File: src/rtl/sequence_copier.sv
// ---------------------------------------------------------------------------
// sequence_copier
//
// Read side of the four sequence savers. When the saver named by
// next_copy_from holds a complete sequence, this block reads SEQ_LEN words
// out of it (one-cycle synchronous read) and forwards them one at a time on
// a valid/ready stream. When the last word has been accepted, it pulses that
// saver's copied strobe so the saver can return to RESET.
//
// Ports
//   entry_clock           sole clock, rising edge
//   reset_n               asynchronous active-low reset
//   copy_enable           allows a new job to start (a running job always finishes)
//   next_copy_from[3:0]   one-hot saver to copy next, bits D,C,B,A
//   saved_ready[3:0]      per-saver "complete sequence waiting", bits D,C,B,A
//   A/B/C/D_data          saver read data, valid the cycle after rd_en
//   out_ready             downstream accepts out_data
//   copy_job[3:0]         one-hot saver being copied, 0 when idle
//   rd_en, rd_addr        read strobe and address towards the savers
//   out_data, out_valid,
//   out_last              output stream; out_last marks the final word
//   A/B/C/D_copied        one-cycle end-of-job strobes
//   sel_error             sticky: next_copy_from was not one-hot while a
//                         start was possible
// ---------------------------------------------------------------------------
module sequence_copier #(
    parameter int SEQ_LEN = 16,
    parameter int ADDR_W  = 4,
    parameter int DATA_W  = 16
) (
    input  logic              entry_clock,
    input  logic              reset_n,
    input  logic              copy_enable,
    input  logic [3:0]        next_copy_from,
    input  logic [3:0]        saved_ready,
    input  logic [DATA_W-1:0] A_data,
    input  logic [DATA_W-1:0] B_data,
    input  logic [DATA_W-1:0] C_data,
    input  logic [DATA_W-1:0] D_data,
    input  logic              out_ready,
    output logic [3:0]        copy_job,
    output logic              rd_en,
    output logic [ADDR_W-1:0] rd_addr,
    output logic [DATA_W-1:0] out_data,
    output logic              out_valid,
    output logic              out_last,
    output logic              A_copied,
    output logic              B_copied,
    output logic              C_copied,
    output logic              D_copied,
    output logic              sel_error
);

    localparam logic [ADDR_W-1:0] LAST_ADDR = ADDR_W'(SEQ_LEN - 1);

    typedef enum logic [2:0] {
        S_IDLE,
        S_ISSUE,
        S_WAIT,
        S_HOLD,
        S_DONE
    } state_t;

    state_t            state;
    state_t            state_nxt;
    logic [3:0]        sel;
    logic [ADDR_W-1:0] addr;
    logic              sel_onehot;
    logic              start;
    logic [DATA_W-1:0] sel_data;

    // x & (x-1) clears the lowest set bit; zero result with x != 0 means one-hot.
    assign sel_onehot = (next_copy_from != 4'd0) &&
                        ((next_copy_from & (next_copy_from - 4'd1)) == 4'd0);
    assign start      = copy_enable && sel_onehot &&
                        ((next_copy_from & saved_ready) != 4'd0);

    assign rd_addr = addr;

    always_ff @(posedge entry_clock or negedge reset_n) begin
        if (!reset_n) begin
            state <= S_IDLE;
        end else begin
            state <= state_nxt;
        end
    end

    always_comb begin
        state_nxt = state;
        copy_job  = 4'd0;
        rd_en     = 1'b0;
        A_copied  = 1'b0;
        B_copied  = 1'b0;
        C_copied  = 1'b0;
        D_copied  = 1'b0;
        case (state)
            S_IDLE: begin
                if (start) begin
                    state_nxt = S_ISSUE;
                end
            end
            S_ISSUE: begin
                copy_job  = sel;
                rd_en     = 1'b1;
                state_nxt = S_WAIT;
            end
            S_WAIT: begin
                copy_job  = sel;
                state_nxt = S_HOLD;
            end
            S_HOLD: begin
                copy_job = sel;
                if (out_ready) begin
                    state_nxt = (addr == LAST_ADDR) ? S_DONE : S_ISSUE;
                end
            end
            S_DONE: begin
                copy_job  = sel;
                A_copied  = sel[0];
                B_copied  = sel[1];
                C_copied  = sel[2];
                D_copied  = sel[3];
                state_nxt = S_IDLE;
            end
            default: begin
                state_nxt = S_IDLE;
            end
        endcase
    end

    // Data of the latched saver; sel is one-hot for the whole job.
    always_comb begin
        sel_data = '0;
        case (sel)
            4'b0001: sel_data = A_data;
            4'b0010: sel_data = B_data;
            4'b0100: sel_data = C_data;
            4'b1000: sel_data = D_data;
            default: sel_data = '0;
        endcase
    end

    always_ff @(posedge entry_clock or negedge reset_n) begin
        if (!reset_n) begin
            sel       <= 4'd0;
            addr      <= '0;
            out_data  <= '0;
            out_valid <= 1'b0;
            out_last  <= 1'b0;
            sel_error <= 1'b0;
        end else begin
            // Only a start opportunity with a malformed selection is an error.
            if ((state == S_IDLE) && copy_enable && !sel_onehot) begin
                sel_error <= 1'b1;
            end
            case (state)
                S_IDLE: begin
                    if (start) begin
                        sel  <= next_copy_from;
                        addr <= '0;
                    end
                end
                S_WAIT: begin
                    out_data  <= sel_data;
                    out_valid <= 1'b1;
                    out_last  <= (addr == LAST_ADDR);
                end
                S_HOLD: begin
                    if (out_ready) begin
                        out_valid <= 1'b0;
                        out_last  <= 1'b0;
                        // Address parks at the last word; cleared at the next start.
                        if (addr != LAST_ADDR) begin
                            addr <= addr + 1'b1;
                        end
                    end
                end
                default: begin
                end
            endcase
        end
    end

endmodule

File: config.mk
export PLATFORM = ihp-sg13g2
export DESIGN_NAME = sequence_copier
export DESIGN_NICKNAME = d
export VERILOG_FILES = /design/src/rtl/sequence_copier.sv
export SDC_FILE = /design/constraint.sdc
export NUM_CORES = 1
export LEC_CHECK = 0
export ABC_AREA = 1
export BUFFER_PORTS_ARGS = -buffer_cell sg13g2_buf_4
export CAP_MARGIN = 20
export CORE_MARGIN = 25
export CORE_UTILIZATION = 40
export CTS_CLUSTER_DIAMETER = 150
export DETAILED_ROUTE_END_ITERATION = 10
export PLACE_DENSITY = 0.73
export SKIP_LAST_GASP = 1
export SYNTH_ARGS = -nofsm -noshare
export SYNTH_HDL_FRONTEND = slang
export SYNTH_SLANG_ARGS = --single-unit
File: constraint.sdc
create_clock -name entry_clock -period 0.9 [get_ports entry_clock]
set_input_delay 0 -clock entry_clock [delete_from_list [all_inputs] [get_ports entry_clock]]
set_output_delay 0 -clock entry_clock [all_outputs]
set_load 0.01 [all_outputs]
Word level (Yosys, flattened, before mapping):

Index checks and enable logic that the tools add are counted.

* register bits: 30
* bits of input ports: 76
* output and inout port bits: 32
* word-level logic and storage cells: 59

* add/subtract/negate cells: 2
* equal/unequal tests: 13
* mux-type cells: 18
* bitwise logic cells: 2
* reduce and logical (&&, ||, !) cells: 17

Operators by type and width (number)
* one-hot mux 16 bit (4 select lines): 1
* two-way mux 4 bit: 4
* one-hot mux 3 bit (4 select lines): 1
* two-way mux 3 bit: 3
* AND 4 bit: 2
* == test 4 bit, second input constant: 2
* one-hot mux 4 bit (2 select lines): 1
* nonzero test 4 bit: 2
* == test 3 x 2 -> 1 bit, second input constant: 2
* two-way mux 1 bit: 6
* inequality test 2 bit, second input constant: 3
* AND reduction 2 bit: 3
* logical AND 1 bit: 5
* adder 4 x 1 -> 4 bit, second input constant: 1
* == test 4 x 1 -> 1 bit, second input constant: 1
* == test 4 x 2 -> 1 bit, second input constant: 1
* == test 4 x 3 -> 1 bit, second input constant: 1
* logical NOT 4 bit: 1
* inequality test 4 bit, second input constant: 1
* one-hot mux 1 bit (2 select lines): 2
* AND reduction 4 bit: 1
* nonzero test 2 bit: 2
* OR reduction 4 bit: 1
* subtractor 4 x 1 -> 4 bit, second input constant: 1
* 4 further kinds: 4

Longest topological paths before layout:

Gate-level depths: netlist of run 1.

* word-level depth: 8
* depth in mapped cells: 9
* gate-level depth less buffers: 9

Least setup slack after synthesis of run 1:

Ideal clock, no wire load.

* path kind: flip-flop to flip-flop
* start: register state[1]
* end: register addr[0], in the netlist rd_addr[0]
* arrival time: 0.780 ns
* data required time: 0.780 ns
* setup slack: 0.000 ns
* cell stages (with the launch flop): 10
* clock period less this slack: 0.900 ns
* path through: dfrbpq_1 -> inv_4 -> nor2_2 -> inv_2 -> nor2_2 -> nand2_2 -> nand2b_2 -> nand3_1 -> nand2_1 -> nand2_1

* longest elaborated chain between the ends: 3
* elaborated cells between the ends (all ways): 8

RTL lines
* start: declaration: line 64 `state_t state;`
* start signal: assignment: line 84 `state <= state_nxt;`
* == test 3 x 2 -> 1 bit or logical NOT 3 bit (tied branches): line 156 `case (state)`
* inequality test 2 bit (no source line) or nonzero test 2 bit (tied branches)
* AND reduction 4 bit (no source line)
* end signal: assignment: line 174 `addr <= addr + 1'b1;`
* end: declaration: line 67 `logic [ADDR_W-1:0] addr;`

Several ways; a longest one is shown, not always the timed one.
A chain may end at the register's enable or synchronous reset.

Worst setup path in the final report of run 1:

* start: register state[1]
* end: register addr[1], in the netlist rd_addr[1]

Same word-level chain as after synthesis.

==> metrics.md, run 1 <==
| Metric | Value |
|---|---|
| Initial antenna violation count | `0` |
| Pleak | `0.1826 uW` |
| Yosys warning count | `1` |
| Total core area | `0.008317 mm2` |
| Reg2Reg Setup Slack | `-0.14 ns` |
| Mapped Nets | `325` |
| Critical path origin | `state[1]` |
| # setup viols final | `38` |
| Synth unique cells | `26` |
| DRT antenna net count | `0` |
| Hold Violations, Final | `0` |
| Global-route wire length before repair | `16220 um` |
| RD Place Congestion | `0.6064` |
| Initial DRC Count | `120` |
| RR Startpoint | `state[1]` |
| DR DRC count | `0` |
| RR Endpoint | `rd_addr[1]` |
| Slew headroom | `0.9084` |
| Hold path depth | `4` |
| Tap Count | `0` |
| Status | `complete, but fails checks` |
| Area contributors post-synth | `dfrbpq_1, nor2b_1, nor2_1` |
| Largest family of logic cells by synthesized area | `simple AND/OR/NAND/NOR gates` |
| PD cells | `1181 mW/mm2` |
| Hold crit path type | `in -> reg` |
| Max cap viols | `0` |
| Simple-Gate Fraction of Synth Area | `0.4243` |
| Final setup TNS | `-1.864 ns` |
| Crit-path max FO | `4` |
| Compound-gate portion of the synthesized area | `0.08735` |
| Port bufs | `107` |
| Dpl ws | `-0.1085 ns` |
| Yosys top cell area share | `0.4318` |
| Final nets | `529` |
| Total gr overflow | `0` |
| Max-fanout violation count | `0` |
| IO Count | `108` |
| Worst-Margin Slew | `0.2296 ns` |
| Sequential share of the synthesized area | `0.4318` |
| Gate count of the mapped netlist | `249` |
| WHS | `0.07268 ns` |
| CTS H-tree lvls | `3` |
| Netlist Area Pre-Place | `0.003404 mm2` |
| CP Class | `reg -> reg` |
| FMAX | `961.1 MHz` |
| CTS Buf Count | `9` |
| Total power | `7695 uW` |
| Clock Latency Late Sink | `0.22 ns` |
| Vias in the first global route | `2425` |
| Maximum vdd drop | `11.53 mV` |
| Average size of a mapped cell | `13.67 um2` |
| Failing checks | `setup timing` |
| Post-DR vias/cell | `5.280` |
| N_diodes | `0` |
| Period utilisation layout | `1.156` |
| Critical Path AT | `1.14 ns` |
| DIE AREA | `0.02023 mm2` |
| Layout cell share with drive strength beyond 1 | `0.5497` |
| Mux cell area share after synthesis | `0` |
| Yosys top cell by area | `dfrbpq_1` |
| DIE HEIGHT | `142.2 um` |
| Cell row count | `24` |
| XOR/XNOR Fraction of Synth Area | `0` |
| Setup ws final | `-0.1405 ns` |
| Critical path required time | `1.00 ns` |
| Die width | `142.2 um` |
| Largest net degree at the start of global routing | `9` |
| R2R cell count | `8` |
| Worst setup SP type | `flip-flop` |
| Clock Skew | `0.006894 ns` |
| Setup crit end | `rd_addr[1]` |
| Minimum clock period | `1.040 ns` |
| RSZ-0062 raised after global routing | `yes` |
| Crit path capture type | `flip-flop` |
| Clock tree buffer depth | `2` |
| WL/cell | `26.02 um` |
| Initial core utilization | `0.4092` |
| Drt pass-1 iters | `4` |
| Clock root cell | `buf_4` |
| Via count | `2392` |
| Synthesis-stage register bit count | `30` |
| CTS Sinks | `30` |
| Final WL | `11790 um` |
| Slew Limit Fails | `0` |
| CTS tree | `done` |
| Area grow syn2layout | `91.42%` |
| Post-DP HPWL | `9053 um` |
| Total Routing Usage GR | `0.07348` |
| Clock transition at path regs | `0.04 ns` |
==> power breakdown <==
| group | switching, uW | internal (uW) |
|---|---|---|
| clock | 333 | 372 |
| sequential | 244 | 2630 |
| combinational | 1850 | 2260 |
==> kinds of logic after synthesis <==
kind of cell / Yosys count
AOI/OAI and AO/OA: 31
buffers and inverters: 27
DFF: 30
and+or+nand+nor: 161
==> routing by layer <==
layer | up-vias | wire [um] | track usage
Metal2 | 1072 | 6204 | 0.1807
Metal4 | 0 | 378 | 0.0004662
Metal3 | 61 | 5204 | 0.1198
Metal1 | 1259 | - | -
Metal5 | - | 0 | 0
==> placed cells by master (no fill, tap or decap) <==
cell / synthesis / routed
a21o_1: 1 / 1
nand2_1: 26 / 20
dfrbpq_1: 30 / 23
nand2b_2: 2 / 2
buf_1: 4 / 59
o21ai_1: 4 / 4
nand2b_1: 1 / 1
a21oi_2: 0 / 10
and2_1: 3 / 3
nor2_1: 34 / 12
nand3b_1: 1 / 1
nor2b_1: 47 / 29
a21oi_1: 19 / 9
inv_1: 16 / 14
nand3_1: 9 / 9
inv_4: 1 / 3
dfrbpq_2: 0 / 7
nor2_2: 6 / 28
nand2_2: 2 / 8
a22oi_1: 7 / 7
buf_4: 0 / 117
nor3_2: 1 / 4
nand4_1: 4 / 4
nor3_1: 5 / 2
nor2b_2: 7 / 25
buf_8: 1 / 10
buf_2: 3 / 14
dlygate4sd3_1: 0 / 6
nor4_2: 0 / 13
buf_16: 0 / 4
inv_2: 2 / 4
==> critical path, cell delays in order, from the launching register on <==
cell and delay (ns):
dfrbpq_2 0.21, buf_1 0.09, nor3_2 0.15, buf_2 0.12, nand2_2 0.08, nand3_1 0.08
buf_4 0.12, nand2_1 0.05, nand2_1 0.03
==> Yosys cell counts (all sizes together) <==
cell and number:
nand2b 3, nand2 28, nand4 4, nand3b 1, dfrbpq 30, nor3 6, nor2b 54, a21oi 19
nor2 40, o21ai 4, buf 8, nand3 9, and2 3, nor4 13, a21o 1, inv 19
a22oi 7
==> stage by stage <==
step / cell area (um2) / instances / utilization
4_1_cts: 6022 / 437 / 0.7240
6_report: 6516 / 453 / 0.7834
3_3_place_gp: 5374 / 399 / 0.6462
2_1_floorplan: 3404 / 249 / -
5_1_grt: 6516 / 453 / 0.7834
3_5_place_dp: 5374 / 399 / 0.6462
==> how the worst min path moves through the flow <==
stage	to	slack, ns	startpoint
floorplan	out_data[0]	0.1	reset_n
global route	out_data[4]	0.05	A_data[4]
detailed placement	sel[0]	0.20	next_copy_from[0]
CTS	out_data[4]	0.06	A_data[4]
finish	out_data[4]	0.07	A_data[4]
global placement	sel_error	0.20	copy_enable
==> sequential cells by signal, indices dropped and copies added, names as in the netlist <==
name and flops:
out_data 16, rd_addr 4, sel 4, state 3, out_last 1, out_valid 1
sel_error 1
==> repair_timing <==
item	in CTS	in global routing
gates resized for setup	51	61
setup endpoints to repair	30	39
pin swaps	13	18
setup buffers	21	19
hold buffers	6	0
hold endpoints to repair	6	0
==> cell type report <==
class                   instances  area, um2
clock inverters                 2      10.89
inverters                      19      127.0
multi-input cells             192       2126
flip-flops and latches         30       1482
repair buffers                201       2638
fillers                       356       1802
clock buffers                   9      130.6
No activity file was read; power rests on OpenSTA's default activity.
==> run 2, diff against run 1 <==
--- a/config.mk
+++ b/config.mk
@@ -8,11 +8,14 @@
 export ABC_AREA = 1
 export BUFFER_PORTS_ARGS = -buffer_cell sg13g2_buf_4
 export CAP_MARGIN = 20
+export CELL_PAD_IN_SITES_DETAIL_PLACEMENT = 0
+export CELL_PAD_IN_SITES_GLOBAL_PLACEMENT = 1
+export CORE_ASPECT_RATIO = 0.9
 export CORE_MARGIN = 25
-export CORE_UTILIZATION = 40
+export CORE_UTILIZATION = 31
 export CTS_CLUSTER_DIAMETER = 150
 export DETAILED_ROUTE_END_ITERATION = 10
-export PLACE_DENSITY = 0.73
+export PLACE_DENSITY_LB_ADDON = 0.1
 export SKIP_LAST_GASP = 1
 export SYNTH_ARGS = -nofsm -noshare
 export SYNTH_HDL_FRONTEND = slang
==> run 2 against run 1 <==
  * Combinational power is 4% lower
  * Sequential cell count unchanged
  * First-iteration DRC count decreased by 4.2%
  * Clock-buffer cell count stayed put
  * The flow still finishes with violations (setup timing)
  * Cell area fell by 2.5%
==> metrics.md, run 2 (synthesis results as in run 1) <==
| Metric | Value |
|---|---|
| Status | `complete, but fails checks` |
| Failing checks | `setup timing` |
| Area grow syn2layout | `86.57%` |
| R2R cell count | `8` |
| Post-Layout Inst Area | `0.006350 mm2` |
| Via count | `2311` |
| DR DRC count | `0` |
| Pleak | `0.3072 uW` |
| Worst-Margin Slew | `0.2541 ns` |
| Final nets | `521` |
| Hold Violations, Final | `0` |
| Die width | `160.5 um` |
| Post-DR vias/cell | `5.193` |
| Total gr overflow | `0` |
| DP Cell Count | `402` |
| Total Routing Usage GR | `0.06663` |
| CTS tree | `done` |
| Post-DP HPWL | `9064 um` |
| Max-fanout violation count | `0` |
| Max cap viols | `0` |
| DP Area | `0.005362 mm2` |
| Total core area | `0.01039 mm2` |
| Hold crit path type | `in -> reg` |
| DIE HEIGHT | `149.4 um` |
| Global-route wire length before repair | `17270 um` |
| CTS Sinks | `30` |
| Slew Limit Fails | `0` |
| DRT antenna net count | `0` |
| Crit path capture type | `flip-flop` |
| Number of fill cells in the layout | `583` |
| Maximum vdd drop | `13.70 mV` |
| Period utilisation layout | `1.162` |
| Critical path required time | `1.00 ns` |
| Cell row count | `25` |
| Initial antenna violation count | `0` |
| Hold path depth | `4` |
| FMAX | `956.6 MHz` |
| Clock Latency Late Sink | `0.23 ns` |
| IO Count | `108` |
| Clock transition at path regs | `0.04 ns` |
| Dpl ws | `-0.1244 ns` |
| Core Util, Final | `0.6114` |
| DIE AREA | `0.02397 mm2` |
| Clock tree buffer depth | `2` |
| Reg with most FFs | `out_data` |
| Initial DRC Count | `115` |
| Worst setup SP type | `flip-flop` |
| Drt pass-1 iters | `5` |
| Clock Skew | `0.005199 ns` |
| PD cells | `1191 mW/mm2` |
| Tap Count | `0` |
| Slew headroom | `0.8987` |
| Initial core utilization | `0.3277` |
| Non-filler cells, final | `445` |
| Crit-path max FO | `4` |
| Seq. cell area | `0.001482 mm2` |
| Commonest non-fill, non-tap cell in the layout | `buf_4` |
| # setup viols final | `34` |
| CTS Buf Count | `9` |
| Number of flip-flops in the largest register | `16` |
| Port bufs | `107` |
| Setup ws final | `-0.1454 ns` |
| Vias in the first global route | `2549` |
| RD Place Congestion | `0.5326` |
| Multi-input combinational cell area | `0.002012 mm2` |
| Final WL | `11530 um` |
| Most frequent cells in the layout | `buf_4, buf_1, nor2b_1` |
| N_diodes | `0` |
| CTS H-tree lvls | `3` |
| CP Class | `reg -> reg` |
| RSZ-0062 raised after global routing | `yes` |
| Critical Path AT | `1.15 ns` |
| WL/cell | `25.92 um` |
| Largest net degree at the start of global routing | `9` |
| Clock root cell | `buf_4` |
| Minimum clock period | `1.045 ns` |
| Layout cell share with drive strength beyond 1 | `0.5191` |
==> run 2: changes by cell type in the layout (fill, tap and decap cells not counted), moves of 4 or more <==
cell and delta:
nor2b_1 +16, a21oi_1 +5, buf_1 -10, nor4_2 -4
nor4_1 +4, a21oi_2 -5, nor2b_2 -16, buf_8 +4
==> run 2: worst max-delay path, stage by stage (launching register included) <==
cell and delay, ns:
dfrbpq_2 0.20, buf_2 0.08, nor2_2 0.08, inv_2 0.04
nor2_2 0.12, inv_2 0.09, nor3_2 0.08, nand4_1 0.17
nand2_2 0.06
==> run 2: repair_timing <==
| action | in CTS | in global routing |
|---|---|---|
| resized for setup | 77 | 17 |
| endpoints found under the setup margin | 33 | 39 |
| pin swaps | 19 | 13 |
| endpoints found under the hold margin | 7 | 0 |
| hold buffers | 6 | 0 |
| setup buffers | 24 | 6 |
==> run 2: area by class of cell <==
type,instances,area share
repair buffers,193,0.4063
multi-input cells,192,0.3169
flip-flops and latches,30,0.2334
inverters,19,0.02114
clock buffers,9,0.02057
clock inverters,2,0.001714
==> run 2: path summary, 6_finish.rpt <==
kind                            from          end  slack, ns
max in group asynchronous    reset_n   rd_addr[3]       0.24
min                        D_data[8]  out_data[8]       0.06
min reg2reg                sel_error    sel_error       0.28
min in group asynchronous    reset_n  out_data[0]       0.34
max reg2reg                 state[2]   rd_addr[1]      -0.15
max                         state[2]   rd_addr[1]      -0.15
==> run 2: report_power, final <==
part           internal, uW  switching (uW)
Combinational          2230            1700
Clock                   372             354
Sequential             2630             265
==> run 2: routing by layer <==
layer / share of wire / global-route usage / wire, um / vias to the layer above
Metal4: 0.015 / 0 / 168 / 0
Metal1: - / - / - / 1234
Metal2: 0.55 / 0.1682 / 6303 / 1041
Metal3: 0.44 / 0.1060 / 5060 / 36
Metal5: 0 / 0 / 0 / -
==> run 2: through the flow <==
step / total power (uW) / hold WS, ns / setup TNS (ns)
2_1_floorplan: 4125 / 0.09701 / 0
3_3_place_gp: 5802 / 0.1870 / -0.9265
3_5_place_dp: 5827 / 0.1931 / -1.382
4_1_cts: 7424 / 0.05065 / -1.133
5_1_grt: 8059 / 0.04500 / -4.644
6_report: 7561 / 0.06271 / -1.879
==> run 3, diff against run 2 <==
--- a/config.mk
+++ b/config.mk
@@ -10,7 +10,7 @@
 export CAP_MARGIN = 20
 export CELL_PAD_IN_SITES_DETAIL_PLACEMENT = 0
 export CELL_PAD_IN_SITES_GLOBAL_PLACEMENT = 1
-export CORE_ASPECT_RATIO = 0.9
+export CORE_ASPECT_RATIO = 0.5
 export CORE_MARGIN = 25
 export CORE_UTILIZATION = 31
 export CTS_CLUSTER_DIAMETER = 150
==> run 3 against run 2 <==
  * The flow still finishes with violations (setup timing)
  * Core utilization fell by 3.7 points
  * Non-clock buffer count fell by 19
  * Routed wire length fell by 4.1%
  * Maximum frequency rose by 11%
==> metrics.md, run 3 (synthesis results as in run 1) <==
| Metric | Value |
|---|---|
| Status | `complete, but fails checks` |
| Failing checks | `setup timing` |
| CTS H-tree lvls | `3` |
| Number of fill cells in the layout | `609` |
| Max cap viols | `0` |
| Critical path required time | `0.95 ns` |
| Hold crit path type | `in -> reg` |
| Period utilisation layout | `1.042` |
| IO Count | `108` |
| Minimum clock period | `0.9376 ns` |
| Clock Latency Late Sink | `0.17 ns` |
| Largest net degree at the start of global routing | `9` |
| Initial antenna violation count | `0` |
| Number of flip-flops in the largest register | `16` |
| Initial core utilization | `0.3216` |
| Slew Limit Fails | `0` |
| Total core area | `0.01058 mm2` |
| Clock Skew | `0.003972 ns` |
| Drt pass-1 iters | `4` |
| Vias in the first global route | `2389` |
| Via count | `2230` |
| Clock root cell | `buf_8` |
| Most frequent cells in the layout | `buf_4, buf_1, nor2b_1` |
| Layout cell share with drive strength beyond 1 | `0.5047` |
| Die width | `198.2 um` |
| PD cells | `1234 mW/mm2` |
| Clk pwr share | `0.149` |
| Critical Path AT | `0.99 ns` |
| N_diodes | `0` |
| Non-filler cells, final | `426` |
| Worst-Margin Slew | `0.1868 ns` |
| DIE HEIGHT | `124.1 um` |
| Slew headroom | `0.9255` |
| Crit-path cells | `inv_4 > nor2_2 > inv_2 > nor2_2 > nand2_2 > nand2b_2 > nand3_1 > nand2_1 > nand2_1` |
| WL/cell | `25.97 um` |
| CP Class | `reg -> reg` |
| Post-DR vias/cell | `5.235` |
| Port bufs | `107` |
| Setup ws final | `-0.03764 ns` |
| Crit-path max FO | `4` |
| CTS Buf Count | `9` |
| CTS tree | `done` |
| Hold Violations, Final | `0` |
| Reg with most FFs | `out_data` |
| Clock tree buffer depth | `2` |
| DP Cell Count | `395` |
| Final nets | `502` |
| Pleak | `0.3325 uW` |
| Global-route wire length before repair | `16630 um` |
| Post-DP HPWL | `9030 um` |
| Tap Count | `0` |
| Internal power | `5296 uW` |
| Commonest non-fill, non-tap cell in the layout | `buf_4` |
| RSZ-0062 raised after global routing | `yes` |
| Total gr overflow | `0` |
| CTS Sinks | `30` |
| Crit path capture type | `flip-flop` |
| Net Switching | `2209 uW` |
| Worst setup SP type | `flip-flop` |
| Clock transition at path regs | `0.02 ns` |
| Dpl ws | `-0.1282 ns` |
| Slowest-stage cell, CP | `dfrbpq_2` |
| Cell row count | `19` |
| Total Routing Usage GR | `0.05991` |
| # setup viols final | `23` |
| Combinational Power Share | `0.467` |
| DR DRC count | `0` |
| RD Place Congestion | `0.5625` |
| Initial DRC Count | `111` |
| Area grow syn2layout | `78.62%` |
| Net Sw Frac | `0.2943` |
| Max-fanout violation count | `0` |
| DRT antenna net count | `0` |
| FMAX | `1067 MHz` |
| DIE AREA | `0.02459 mm2` |
| Final WL | `11060 um` |
| Maximum vdd drop | `12.40 mV` |
| Sequential power share | `0.384` |
| Slowest cell delay on critical path | `0.19 ns` |
## run 3: path summary, 6_finish.rpt
check	startpoint	end	slack [ns]	cells after the start
setup / recovery	state[1]	rd_addr[1]	-0.04	9
hold / removal	copy_enable	sel_error	0.02	3
setup reg to reg	state[1]	rd_addr[1]	-0.04	9
hold reg to reg	sel_error	sel_error	0.28	1
max in group asynchronous	reset_n	sel[1]	0.59	2
min in group asynchronous	reset_n	out_data[8]	0.05	1
## run 3: cell type report
cell class              count  area (um2)  area share
clock buffers               9       212.3     0.03492
inverters                  19       132.5     0.02178
multi-input cells         192        1999      0.3289
flip-flops and latches     30        1482      0.2438
clock inverters             2       10.89    0.001791
repair buffers            174        2243      0.3688
## run 3: critical path: cells and delay by family (launching register included)
family                 cells  cell delay, ns
AND/OR/NAND/NOR            7            0.57
flip-flops                 1            0.19
buffers and inverters      2            0.07
## run 3: power groups by stage
stage / Clock [uW] / Combinational (uW) / Sequential [uW]
3_5_place_dp: 0 / 3000 / 2870
3_3_place_gp: 0 / 2970 / 2850
2_1_floorplan: 0 / 1220 / 2910
4_1_cts: 1140 / 3270 / 2880
6_report: 1120 / 3510 / 2880
5_1_grt: 1200 / 3850 / 2930
## run 3: routing by layer
metal / part of all wire / wire length (um) / GRT usage / up-vias
Metal2: 0.57 / 6270 / 0.1562 / 981
Metal1: - / - / - / 1200
Metal4: 0.027 / 297 / 0.002696 / 0
Metal3: 0.41 / 4495 / 0.08860 / 49
Metal5: 0 / 0 / 0 / -
## run 3: stage by stage
step | power [uW] | hold WS (ns) | TNS [ns] | instance area [um2] | utilization
floorplan | 4125 | 0.09701 | 0 | 3404 | -
global placement | 5823 | 0.1971 | -0.4443 | 5338 | 0.5044
detailed placement | 5864 | 0.1993 | -0.9786 | 5338 | 0.5044
CTS | 7296 | 0.01106 | -0.2808 | 5899 | 0.5573
global route | 7983 | 0.01191 | -2.802 | 6080 | 0.5745
finish | 7505 | 0.01964 | -0.3350 | 6080 | 0.5745
## run 3: what timing repair did
action	in CTS	in global routing
setup buffers	22	4
gates resized for setup	37	34
hold buffers	0	0
endpoints found under the setup margin	27	36
pin swaps	12	18
